$ cat config.mk
export PLATFORM = asap7
export DESIGN_NAME = fifo_wr_arbiter_flat
export DESIGN_NICKNAME = d
export VERILOG_FILES = /design/src/rtl/fifo_arb_pkg.sv /design/src/rtl/fifo_wr_arbiter_if.sv /design/src/rtl/rr_pick.sv /design/src/rtl/fifo_wr_arbiter.sv /design/src/flat_wrapper.sv
export SDC_FILE = /design/constraint.sdc
export NUM_CORES = 1
export LEC_CHECK = 0
export ABC_CLOCK_PERIOD_IN_PS = 250
export BUFFER_PORTS_ARGS = -buffer_cell BUFx2_ASAP7_75t_R
export CORE_UTILIZATION = 38
export CORNER = TC
export DETAILED_ROUTE_END_ITERATION = 8
export PLACE_DENSITY = 0.82
export SLEW_MARGIN = 15
export SYNTH_ARGS = -nofsm -noshare
export SYNTH_HDL_FRONTEND = slang
export SYNTH_SLANG_ARGS = --single-unit
$ cat constraint.sdc
# times in ps, capacitances in fF
create_clock -name clk -period 250 [get_ports clk]
set_clock_uncertainty 20 [all_clocks]
set_input_delay 25 -clock clk [delete_from_list [all_inputs] [get_ports clk]]
set_output_delay 25 -clock clk [all_outputs]
set_load 10 [all_outputs]
$ cat src/rtl/fifo_arb_pkg.sv
// Shared types and default sizing for the
// round-robin fifo write-port arbiter.
package fifo_arb_pkg;

  typedef enum logic {
    ARB_IDLE,
    ARB_BURST
  } arb_state_e;

  localparam int DefNumReq    = 4;
  localparam int DefDataWidth = 32;
  localparam int DefMaxBurst  = 4;

endpackage

$ cat src/rtl/fifo_wr_arbiter_if.sv
// Producer/fifo side bundle of the write-port
// arbiter; master drives producers and fifo flag.
interface fifo_wr_arbiter_if
  import fifo_arb_pkg::*;
#(
  parameter int NumReq    = DefNumReq,
  parameter int DataWidth = DefDataWidth
);

  localparam int IdW = $clog2(NumReq);

  logic [NumReq-1:0]                reqValid;
  logic [NumReq-1:0][DataWidth-1:0] reqData;
  logic [NumReq-1:0]                reqReady;
  logic                             fifoFull;
  logic                             fifoWriteEn;
  logic [DataWidth-1:0]             fifoWriteData;
  logic                             grantValid;
  logic [IdW-1:0]                   grantId;

  modport master (
    output reqValid,
    output reqData,
    output fifoFull,
    input  reqReady,
    input  fifoWriteEn,
    input  fifoWriteData,
    input  grantValid,
    input  grantId
  );

  modport slave (
    input  reqValid,
    input  reqData,
    input  fifoFull,
    output reqReady,
    output fifoWriteEn,
    output fifoWriteData,
    output grantValid,
    output grantId
  );

endinterface

$ cat src/rtl/rr_pick.sv
// Combinational round-robin picker: scans from
// lastGrant+1 upward, lastGrant itself last.
module rr_pick
  import fifo_arb_pkg::*;
#(
  parameter int NumReq = DefNumReq
) (
  input  logic [NumReq-1:0]         reqValid,
  input  logic [$clog2(NumReq)-1:0] lastGrant,
  output logic                      anyValid,
  output logic [$clog2(NumReq)-1:0] pickId
);

  localparam int IdW = $clog2(NumReq);

  logic [IdW-1:0] idx;

  // NumReq is a power of 2, so the wrap is
  // just truncation of the sum.
  always_comb begin
    anyValid = 1'b0;
    pickId   = '0;
    idx      = '0;
    for (int i = 1; i <= NumReq; i++) begin
      idx = lastGrant + IdW'(i);
      if (!anyValid && reqValid[idx]) begin
        anyValid = 1'b1;
        pickId   = idx;
      end
    end
  end

endmodule

$ cat src/rtl/fifo_wr_arbiter.sv
// Burst-limited round-robin arbiter sharing one
// fifo write port among NumReq producers.
module fifo_wr_arbiter
  import fifo_arb_pkg::*;
#(
  parameter int NumReq    = DefNumReq,
  parameter int DataWidth = DefDataWidth,
  parameter int MaxBurst  = DefMaxBurst
) (
  input logic              clk,
  input logic              rst,
  fifo_wr_arbiter_if.slave bus
);

  localparam int IdW  = $clog2(NumReq);
  localparam int CntW = $clog2(MaxBurst);
  localparam logic [CntW-1:0] LastBeat =
    CntW'(MaxBurst - 1);

  arb_state_e      state, stateN;
  logic [IdW-1:0]  owner, ownerN;
  logic [IdW-1:0]  lastGrant, lastGrantN;
  logic [IdW-1:0]  pickId;
  logic [CntW-1:0] beatCnt, beatCntN;
  logic            anyValid;
  logic            ownValid;
  logic            xfer;

  rr_pick #(
    .NumReq (NumReq)
  ) u_pick (
    .reqValid  (bus.reqValid),
    .lastGrant (lastGrant),
    .anyValid  (anyValid),
    .pickId    (pickId)
  );

  always_ff @(posedge clk) begin
    if (rst) begin
      state     <= ARB_IDLE;
      owner     <= '0;
      lastGrant <= IdW'(NumReq - 1);
      beatCnt   <= '0;
    end else begin
      state     <= stateN;
      owner     <= ownerN;
      lastGrant <= lastGrantN;
      beatCnt   <= beatCntN;
    end
  end

  assign ownValid = bus.reqValid[owner];

  always_comb begin
    stateN          = state;
    ownerN          = owner;
    lastGrantN      = lastGrant;
    beatCntN        = beatCnt;
    xfer            = 1'b0;
    bus.reqReady    = '0;
    bus.fifoWriteEn = 1'b0;
    unique case (state)
      ARB_IDLE: begin
        if (anyValid) begin
          stateN   = ARB_BURST;
          ownerN   = pickId;
          beatCntN = '0;
        end
      end
      ARB_BURST: begin
        bus.reqReady[owner] = !bus.fifoFull;
        xfer = ownValid && !bus.fifoFull;
        bus.fifoWriteEn = xfer;
        // A stall (full with owner valid) holds
        // both state and beat count.
        if (!ownValid ||
            (xfer && beatCnt == LastBeat)) begin
          stateN     = ARB_IDLE;
          lastGrantN = owner;
        end else if (xfer) begin
          beatCntN = beatCnt + 1'b1;
        end
      end
      default: stateN = ARB_IDLE;
    endcase
  end

  assign bus.grantValid = (state == ARB_BURST);
  assign bus.grantId    = owner;
  assign bus.fifoWriteData =
    bus.grantValid ? bus.reqData[owner]
                   : {DataWidth{1'b0}};

endmodule

$ cat src/flat_wrapper.sv
// flat-port wrapper written by rule: the top's interface ports become plain ports
module fifo_wr_arbiter_flat import fifo_arb_pkg::*;
#(
  parameter int NumReq    = DefNumReq,
  parameter int DataWidth = DefDataWidth,
  parameter int MaxBurst  = DefMaxBurst
)
  (clk, rst, bus_reqValid, bus_reqData, bus_fifoFull, bus_reqReady, bus_fifoWriteEn, bus_fifoWriteData, bus_grantValid, bus_grantId);
  fifo_wr_arbiter_if #(.NumReq(NumReq), .DataWidth(DataWidth)) bus_i ();
  input logic clk;
  input logic rst;
  input wire logic [$bits(bus_i.reqValid)-1:0] bus_reqValid;
  input wire logic [$bits(bus_i.reqData)-1:0] bus_reqData;
  input wire logic [$bits(bus_i.fifoFull)-1:0] bus_fifoFull;
  output wire logic [$bits(bus_i.reqReady)-1:0] bus_reqReady;
  output wire logic [$bits(bus_i.fifoWriteEn)-1:0] bus_fifoWriteEn;
  output wire logic [$bits(bus_i.fifoWriteData)-1:0] bus_fifoWriteData;
  output wire logic [$bits(bus_i.grantValid)-1:0] bus_grantValid;
  output wire logic [$bits(bus_i.grantId)-1:0] bus_grantId;
  assign bus_i.reqValid = bus_reqValid;
  assign bus_i.reqData = bus_reqData;
  assign bus_i.fifoFull = bus_fifoFull;
  assign bus_reqReady = bus_i.reqReady;
  assign bus_fifoWriteEn = bus_i.fifoWriteEn;
  assign bus_fifoWriteData = bus_i.fifoWriteData;
  assign bus_grantValid = bus_i.grantValid;
  assign bus_grantId = bus_i.grantId;
  fifo_wr_arbiter #(.NumReq(NumReq), .DataWidth(DataWidth), .MaxBurst(MaxBurst)) u_core (.clk(clk), .rst(rst), .bus(bus_i));
endmodule
==> reports/results.tsv, run 1 <==
metric	value	unit
outcome	finished, violations left	
failed_checks	setup timing	
gr-total-overflow	0	
worst_slew_pin_slew	50.6	ps
whs	3.36	ps
dp_hpwl	771	um
synth_area_leader_cell	AO21x1	
drtIter0Drc	46	
h-tree-depth	1	
p_int	312	uW
p_sw_frac	0.443	
fin_nets	615	
grt_first_pass_wirelength	1.63	mm
synth_area_per_cell	0.0966	sq um
max_freq	3030	MHz
power_frac_clock	0.053	
async_flop_share	0	
required	205	ps
antennaDiodeCount	0	
grt_pass1_vias	3551	
cts_max_path_buffers	2	
cellLeakagePower	0.0561	uW
top_layer	M5	
stdcell_count	541	
fin_crit	330	ps
dieArea	111	sq um
m2_length	335	um
seqPwrFrac	0.076	
wl_m4	132	um
yosysUniqueCellTypes	24	
place_inst	514	
fp.dieH	10.5	um
routed_wirelength	1.11	mm
chipWidth	10.5	um
worst_ir_drop_vdd	0.00235	V
syn_inst	285	
crit_type	register to output pin	
wl_m3	543	um
hp-class	input port to register	
drive_gt1_frac	0.777	
start_util	0.388	
routabilityCongestion	0.552	
path_cells	BUFx6f -> BUFx12f -> AND2x4 -> AO21x1 -> OR2x2 -> OA211x2 -> BUFx6f	
cts_buffers	3	
finalSetupViolations	43	
p_comb_frac	0.871	
cts_root_buffer	BUFx2	
post-synth-top-count-cell	AO21x1	
boundaryPins	175	
gr-usage-all-layers	0.114	
syn_nets	420	
cellPowerDensity	11200	mW/mm^2
rsz0062_at_grt	yes	
final_hold_viol_count	0	
avgRoutedWirePerCell	2.04	um
crit_slowest_cell	DFFHQNx2	
grt_start_max_net_pins	22	
rows	31	
slew-limit-headroom	0.842	
period_share	1.32	
vias	3618	
yosys-top-cells-count	AO21x1 (68), AND2x2 (67), OA211x2 (35)	
viasPerCell	6.69	
crit_path_max_fanout	8	
n_fill_cell	388	
ys_seq_area_frac	0.0741	
path_delay_family	buffers and inverters	
critPathArrivalTime	285	ps
cp_common_cell	BUFx6f	
synth-seq-cells	7	
drv_cap	0	
path_clk_slew	16	ps
slew_violations	0	
slowest_delay	70	ps
synthTopCellsByArea	AO21x1 (22%), AND2x2 (21%), OA211x2 (15%)	
port_buffers	174	
power.net_switching	249	uW
synth_area	27.5	sq um
cts_tree	built	
critPathBufInv	3	
crit_path_end_kind	output pin	
area_growth	81.8	%
synth_top_area_frac	0.216	
clkLatencyLatePin	38	ps
startpoint_type	register	
final_antenna_net_count	0	
first_pass_iters	4	
synth_ff_type	DFFHQNx1	
yosysWarnings	1	
setup_ws	-79.8	ps
cts.sinks	7	
drcViolationCount	0	
core_area	71.0	sq um
[cell usage in the layout, fill, tap and decap left out, drive strengths merged]
master / netlist / final
AO211: 2 / 2
AOI21: 2 / 2
INV: 12 / 12
NOR2: 3 / 3
OAI21: 2 / 2
AO221: 1 / 1
OR4: 4 / 4
OR2: 34 / 34
AO32: 1 / 1
AND3: 5 / 5
AO21: 68 / 68
AOI211: 1 / 1
AND2: 68 / 68
OA22: 2 / 2
OA211: 35 / 35
OR3: 2 / 2
DFFHQN: 7 / 7
NAND2: 7 / 7
BUF: 26 / 220
OA21: 3 / 3
[metal layers]
layer  track usage  up-vias
M1               -     1380
M2           0.217     1783
M3           0.248      342
M4          0.0323      113
M5          0.0512        0
M6               0        0
M7               0        -
[registers in the layout, summed over array words and instances, names as in the netlist]
name	count
u_core.beatCnt	2
u_core.bus.grantId	2
u_core.bus.grantValid	1
u_core.lastGrant	2
[worst reg2reg max path, stage delays in order, from the launching register on]
cell and delay (ps):
DFFHQNx2 70, BUFx6f 29, BUFx6f 21, BUFx12f 19
AND2x4 19, AO211x2 26, BUFx3 20, AOI21x1 20
NOR2x1 20, OA211x2 39
[cell families (layout without fill, tap and decap cells)]
group,count (synthesis),count (layout),share of synthesized area
simple gates,123,123,0.395
compound gates,117,117,0.436
buf+inv,38,232,0.0948
flops,7,7,0.0741
[repair_timing]
action / 4_1_cts / 5_1_grt
hold endpoints to repair: 2 / 0
hold buffers: 1 / 0
gates cloned: 6 / 1
pin swaps: 14 / 20
setup buffers: 8 / 8
setup endpoints to repair: 43 / 44
gates resized for setup: 139 / 27
[cell type report]
class | count | area (sq um) | area share
multi-input combinational | 240 | 23.9 | 0.476
timing repair buffer | 216 | 21.5 | 0.429
sequential | 7 | 2.06 | 0.0410
tap | 62 | 1.81 | 0.0361
clock buffer | 4 | 0.292 | 0.00582
inverter | 12 | 0.583 | 0.0116
[power groups by stage]
stage	clock network (uW)	logic, uW	registers [uW]
final	29.5	489	42.7
after global routing	31.2	503	42.8
after CTS	29.1	463	42.6
after detailed placement	0	384	43.5
after global placement	0	380	43.4
after floorplan	0	299	45.2
[through the flow]
stage           util  cell area [sq um]  setup WS [ps]  setup TNS [ps]  total power, uW
6_report       0.706               50.1          -79.8           -2987              561
5_1_grt        0.706               50.1          -86.1           -3255              577
4_1_cts        0.677               48.0          -75.9           -2755              535
3_5_place_dp   0.593               42.1          -40.0           -1282              428
3_3_place_gp   0.593               42.1          -38.6           -1229              424
2_1_floorplan      -               28.0          -22.7            -645              344
[path summary, 6_finish.rpt]
check,start,to,slack (ps),cells after the start
min reg2reg,u_core.beatCnt[0]$_SDFFE_PP0P_,u_core.beatCnt[0]$_SDFFE_PP0P_,53,1
max,u_core.bus.grantId[1]$_SDFFE_PP0P_,bus_fifoWriteData[26],-80,7
min,rst,u_core.bus.grantId[0]$_SDFFE_PP0P_,3,3
max reg2reg,u_core.bus.grantId[1]$_SDFFE_PP0P_,u_core.bus.grantValid$_SDFF_PP0_,-56,9
Note: power is estimated with default switching activity, not from simulation.
==> run 2, diff against run 1 <==
--- a/config.mk
+++ b/config.mk
@@ -6,7 +6,7 @@
 export NUM_CORES = 1
 export LEC_CHECK = 0
 export ABC_CLOCK_PERIOD_IN_PS = 250
-export BUFFER_PORTS_ARGS = -buffer_cell BUFx2_ASAP7_75t_R
+export BUFFER_PORTS_ARGS = -buffer_cell BUFx4_ASAP7_75t_R
 export CORE_UTILIZATION = 38
 export CORNER = TC
 export DETAILED_ROUTE_END_ITERATION = 8
==> reports/results.tsv, run 2 (synthesis gave the netlist of run 1 again) <==
metric	value	unit	change
period_share	1.31		was 1.32
h-tree-depth	1		unchanged
required	205	ps	about the same
layout_commonest_cell	BUFx4		was BUFx2
critPathArrivalTime	282	ps	was 285 ps
drive_gt1_frac	0.773		was 0.777
p_total	555	uW	was 561 uW
finalSetupViolations	43		unchanged
fin_nets	607		was 615
critPathLaunch	u_core.bus.grantId[1]$_SDFFE_PP0P_		unchanged
boundaryPins	175		unchanged
final_antenna_net_count	0		unchanged
avgRoutedWirePerCell	1.92	um	was 2.04 um
cts_tree	built		unchanged
slew-limit-headroom	0.851		was 0.842
core_area	71.0	sq um	unchanged
cts_root_buffer	BUFx2		unchanged
grt_first_pass_wirelength	1.55	mm	was 1.63 mm
dp_hpwl	790	um	was 771 um
vias	3400		was 3618
gr-total-overflow	0		unchanged
power_frac_clock	0.052		was 0.053
crit_slowest_cell	DFFHQNx2		unchanged
worstReg2RegStart	u_core.bus.grantId[1]$_SDFFE_PP0P_		unchanged
p_sw_frac	0.430		was 0.443
startpoint_type	register		unchanged
port_buffers	174		unchanged
placed_cell_area	47.3	sq um	was 42.1 sq um
worst_slew_pin_slew	47.8	ps	was 50.6 ps
cts.sinks	7		unchanged
n_fill_cell	372		was 388
multi_input_area	24.0	sq um	was 23.9 sq um
routed_wirelength	1.03	mm	was 1.11 mm
seqPwrFrac	0.077		was 0.076
register_area	2.06	sq um	unchanged
chipWidth	10.5	um	unchanged
hp-class	input port to register		unchanged
min_from	rst		unchanged
cellPowerDensity	10600	mW/mm^2	was 11200 mW/mm^2
drv_cap	0		unchanged
rsz0062_at_grt	yes		unchanged
crit_path_end_kind	output pin		unchanged
cts_buffers	3		unchanged
dieArea	111	sq um	unchanged
crit_type	register to output pin		unchanged
final_cell_mix	BUFx4 (139), AO21x1 (68), AND2x2 (51), BUFx6f (44), OA211x2 (35)		was BUFx2 (140), AO21x1 (68), AND2x2 (54), BUFx6f (51), OA211x2 (35)
start_util	0.388		unchanged
pre_cts_ws	-42.5	ps	was -40.0 ps
fin_crit	327	ps	was 330 ps
p_comb_frac	0.872		was 0.871
crit_path_max_fanout	8		unchanged
path_cells	BUFx6f -> BUFx6f -> AND2x2 -> AO21x1 -> OR2x2 -> OA211x2 -> BUFx6f		was BUFx6f -> BUFx12f -> AND2x4 -> AO21x1 -> OR2x2 -> OA211x2 -> BUFx6f
antennaDiodeCount	0		unchanged
max_freq	3060	MHz	was 3030 MHz
cp_common_cell	BUFx6f		unchanged
clkLatencyLatePin	37	ps	was 38 ps
outcome	finished, violations left		unchanged
slowest_delay	69	ps	was 70 ps
final_hold_viol_count	0		unchanged
routabilityCongestion	0.545		was 0.552
slew_violations	0		unchanged
grt_pass1_vias	3262		was 3551
cellLeakagePower	0.0589	uW	was 0.0561 uW
drcViolationCount	0		unchanged
cts_max_path_buffers	2		unchanged
drtIter0Drc	61		was 46
setup_ws	-77.0	ps	was -79.8 ps
fin_area	52.3	sq um	was 50.1 sq um
first_pass_iters	2		was 4
p_int	316	uW	was 312 uW
whs	5.18	ps	was 3.36 ps
viasPerCell	6.38		was 6.69
grt_start_max_net_pins	26		was 22
power.net_switching	239	uW	was 249 uW
failed_checks	setup timing		unchanged
rows	31		unchanged
gr-usage-all-layers	0.109		was 0.114
area_growth	89.8	%	was 81.8%
fp.dieH	10.5	um	unchanged
path_clk_slew	16	ps	about the same
worst_ir_drop_vdd	0.00251	V	was 0.00235 V
-- run 2: cell types whose count changed in the layout (fill, tap and decap cells not counted), sizes merged --
cell and delta:
BUF -8
-- run 2: path summary, 6_finish.rpt --
path                                   endpoint  slack [ps]  cells past startpoint
max                       bus_fifoWriteData[14]         -77                      7
min          u_core.bus.grantId[0]$_SDFFE_PP0P_           5                      3
max reg2reg      u_core.beatCnt[0]$_SDFFE_PP0P_         -23                      7
min reg2reg      u_core.beatCnt[0]$_SDFFE_PP0P_          52                      1
-- run 2: metal layers --
metal | vias up | wire [um] | share of wire | global-route usage
M7 | - | 0 | 0 | 0
M6 | 0 | 0 | 0 | 0
M5 | 0 | 103 | 0.10 | 0.0604
M4 | 118 | 119 | 0.12 | 0.0356
M3 | 278 | 465 | 0.45 | 0.211
M2 | 1640 | 336 | 0.33 | 0.224
M1 | 1364 | - | - | -
-- run 2: critical path: cells and delay by family, from the launching register on --
family | cells | cell delay, ps
flip-flops | 1 | 69
AO/OA/AOI/OAI | 2 | 57
AND/OR/NAND/NOR | 2 | 42
buffers and inverters | 3 | 75
-- run 2: power groups by stage --
stage / combinational (uW) / clock [uW] / sequential [uW]
after floorplan: 299 / 0 / 45.2
after detailed placement: 423 / 0 / 43.8
final: 484 / 28.7 / 42.6
after global placement: 421 / 0 / 43.6
after CTS: 476 / 28.7 / 42.5
after global routing: 499 / 30.1 / 42.8
-- run 2: repair_timing --
item	4_1_cts	5_1_grt
endpoints found under the hold margin	2	0
endpoints found under the setup margin	42	44
hold buffers	1	0
gates cloned	4	2
pin swaps	12	21
resized for setup	89	15
setup buffers	7	0
-- run 2: layout make-up --
| type | count | share of cell area |
|---|---|---|
| Tap cell | 62 | 0.0346 |
| Clock buffer | 4 | 0.00558 |
| Inverter | 12 | 0.0109 |
| Sequential cell | 7 | 0.0393 |
| Timing Repair Buffer | 208 | 0.450 |
| Multi-Input combinational cell | 240 | 0.460 |
-- run 2: through the flow --
stage / instances / setup TNS [ps] / util
global placement: 515 / -1262 / 0.666
global route: 533 / -2930 / 0.737
CTS: 531 / -2561 / 0.724
floorplan: 285 / -645 / -
detailed placement: 515 / -1321 / 0.666
finish: 533 / -2687 / 0.737
==> run 3, diff against run 2 <==
--- a/config.mk
+++ b/config.mk
@@ -7,6 +7,7 @@
 export LEC_CHECK = 0
 export ABC_CLOCK_PERIOD_IN_PS = 250
 export BUFFER_PORTS_ARGS = -buffer_cell BUFx4_ASAP7_75t_R
+export CORE_MARGIN = 1
 export CORE_UTILIZATION = 38
 export CORNER = TC
 export DETAILED_ROUTE_END_ITERATION = 8
@@ -15,3 +16,4 @@
 export SYNTH_ARGS = -nofsm -noshare
 export SYNTH_HDL_FRONTEND = slang
 export SYNTH_SLANG_ARGS = --single-unit
+export TNS_END_PERCENT = 5
==> reports/results.tsv, run 3 (synthesis gave the netlist of run 1 again) <==
metric	value	unit	change
outcome	finished, violations left		unchanged
failed_checks	setup timing		unchanged
crit_type	register to output pin		unchanged
path_cells	BUFx6f -> BUFx3 -> BUFx3 -> AND2x2 -> AO21x1 -> OA211x2 -> BUFx6f		was BUFx6f -> BUFx6f -> AND2x2 -> AO21x1 -> OR2x2 -> OA211x2 -> BUFx6f
required	205	ps	about the same
setup_ws	-72.9	ps	was -77.0 ps
rows	31		unchanged
final_hold_viol_count	0		unchanged
path_clk_slew	16	ps	about the same
drtIter0Drc	58		was 61
slew_violations	0		unchanged
cts_max_path_buffers	2		unchanged
drive_gt1_frac	0.762		was 0.773
core_area	71.0	sq um	unchanged
max_freq	3100	MHz	was 3060 MHz
critPathBufInv	4		was 3
finalSetupViolations	40		was 43
drcViolationCount	0		unchanged
drv_cap	0		unchanged
worst_ir_drop_vdd	0.00268	V	was 0.00251 V
port_buffers	174		unchanged
fin_crit	323	ps	was 327 ps
final_cell_mix	BUFx4 (136), AO21x1 (68), AND2x2 (67), BUFx6f (46), OA211x2 (35)		was BUFx4 (139), AO21x1 (68), AND2x2 (51), BUFx6f (44), OA211x2 (35)
gr-usage-all-layers	0.108		was 0.109
fin_nets	599		was 607
h-tree-depth	1		unchanged
crit_path_max_fanout	9		was 8
vias	3350		was 3400
cts.sinks	7		unchanged
cts_buffers	3		unchanged
chipWidth	10.5	um	unchanged
path_delay_family	buffers and inverters		unchanged
min_from	rst		unchanged
area_growth	81.7	%	was 89.8%
fin_area	50.0	sq um	was 52.3 sq um
dp_hpwl	788	um	was 790 um
routabilityCongestion	0.543		was 0.545
place_inst	516		was 515
avgRoutedWirePerCell	1.88	um	was 1.92 um
cts_tree	built		unchanged
worst_slew_pin_slew	51.2	ps	was 47.8 ps
r2r_end	u_core.beatCnt[0]$_SDFFE_PP0P_		unchanged
gr-total-overflow	0		unchanged
p_total	531	uW	was 555 uW
fp.dieH	10.5	um	unchanged
placed_cell_area	47.4	sq um	was 47.3 sq um
first_pass_iters	4		was 2
viasPerCell	6.38		about the same
critPathArrivalTime	278	ps	was 282 ps
routed_wirelength	988	um	was 1.03 mm
crit_path_end_kind	output pin		unchanged
min_to	u_core.bus.grantId[0]$_SDFFE_PP0P_		unchanged
worstHoldPathCells	3		unchanged
ff2ff_path_depth	7		unchanged
grt_pass1_vias	3377		was 3262
crit_slowest_cell	DFFHQNx2		unchanged
dieArea	111	sq um	unchanged
start_util	0.388		unchanged
period_share	1.29		was 1.31
layout_commonest_cell	BUFx4		unchanged
cellPowerDensity	10600	mW/mm^2	about the same
stdcell_count	525		was 533
clkLatencyLatePin	37	ps	about the same
worstReg2RegStart	u_core.bus.grantId[1]$_SDFFE_PP0P_		unchanged
slew-limit-headroom	0.840		was 0.851
grt_first_pass_wirelength	1.57	mm	was 1.55 mm
n_fill_cell	415		was 372
boundaryPins	175		unchanged
slowest_delay	60	ps	was 69 ps
hp-class	input port to register		unchanged
final_antenna_net_count	0		unchanged
antennaDiodeCount	0		unchanged
reg2reg_slack	-22	ps	was -23 ps
grt_start_max_net_pins	33		was 26
rsz0062_at_grt	yes		unchanged
cts_root_buffer	BUFx2		unchanged
cellLeakagePower	0.0552	uW	was 0.0589 uW
startpoint_type	register		unchanged
[run 3: per-stage QoR]
step	setup TNS (ps)	utilization	setup slack [ps]	hold slack, ps
after detailed placement	-1324	0.667	-43.0	30.2
after global placement	-1254	0.667	-41.4	29.9
after floorplan	-892	-	-29.7	0.693
after CTS	-2299	0.704	-69.3	4.40
final	-2350	0.705	-72.9	4.63
after global routing	-2589	0.705	-78.7	4.52
[run 3: metal layers]
layer / track usage / up-vias / routed length, um
M7: 0 / - / 0
M6: 0 / 0 / 0
M5: 0.0608 / 0 / 102
M4: 0.0371 / 107 / 113
M3: 0.208 / 258 / 437
M2: 0.221 / 1637 / 334
M1: - / 1348 / -
[run 3: worst max path at each step]
stage / start / to / slack, ps / cells after the start
6_report: u_core.bus.grantId[1]$_SDFFE_PP0P_ / bus_fifoWriteData[29] / -73 / 7
5_1_grt: u_core.bus.grantId[1]$_SDFFE_PP0P_ / bus_fifoWriteData[29] / -79 / 7
3_3_place_gp: u_core.bus.grantId[1]$_SDFFE_PP0P_ / bus_fifoWriteData[27] / -41 / 6
2_1_floorplan: u_core.bus.grantId[1]$_SDFFE_PP0P_ / bus_fifoWriteData[26] / -30 / 5
3_5_place_dp: u_core.bus.grantId[1]$_SDFFE_PP0P_ / bus_fifoWriteData[30] / -43 / 6
4_1_cts: u_core.bus.grantId[1]$_SDFFE_PP0P_ / bus_fifoWriteData[26] / -69 / 7
[run 3: final cells by class]
| class | count | area (sq um) | area share |
|---|---|---|---|
| well taps | 62 | 1.81 | 0.0361 |
| clock buffers | 4 | 0.292 | 0.00583 |
| flip-flops and latches | 7 | 2.06 | 0.0411 |
| inverters | 12 | 0.569 | 0.0114 |
| multi-input cells | 240 | 22.9 | 0.459 |
| repair buffers | 200 | 22.4 | 0.447 |
[run 3: what timing repair did]
action	in CTS	in global routing
pin swaps	0	0
setup endpoints to repair	44	44
hold buffers	1	0
hold endpoints to repair	1	0
gates resized for setup	80	4
setup buffers	1	0
cloned	3	0
[run 3: where the power goes]
group | leakage, uW | switching (uW) | internal, uW
clock network | 0.000273 | 13.0 | 16.1
registers | 0.00161 | 2.88 | 39.2
logic | 0.0533 | 217 | 242
total | 0.0552 | 233 | 298
[run 3: worst register-to-register path, delay by kind of cell, from the launching register on]
family | cells | stage delay [ps]
compound gates | 2 | 69
buf+inv | 3 | 69
flops | 1 | 60
simple gates | 2 | 49
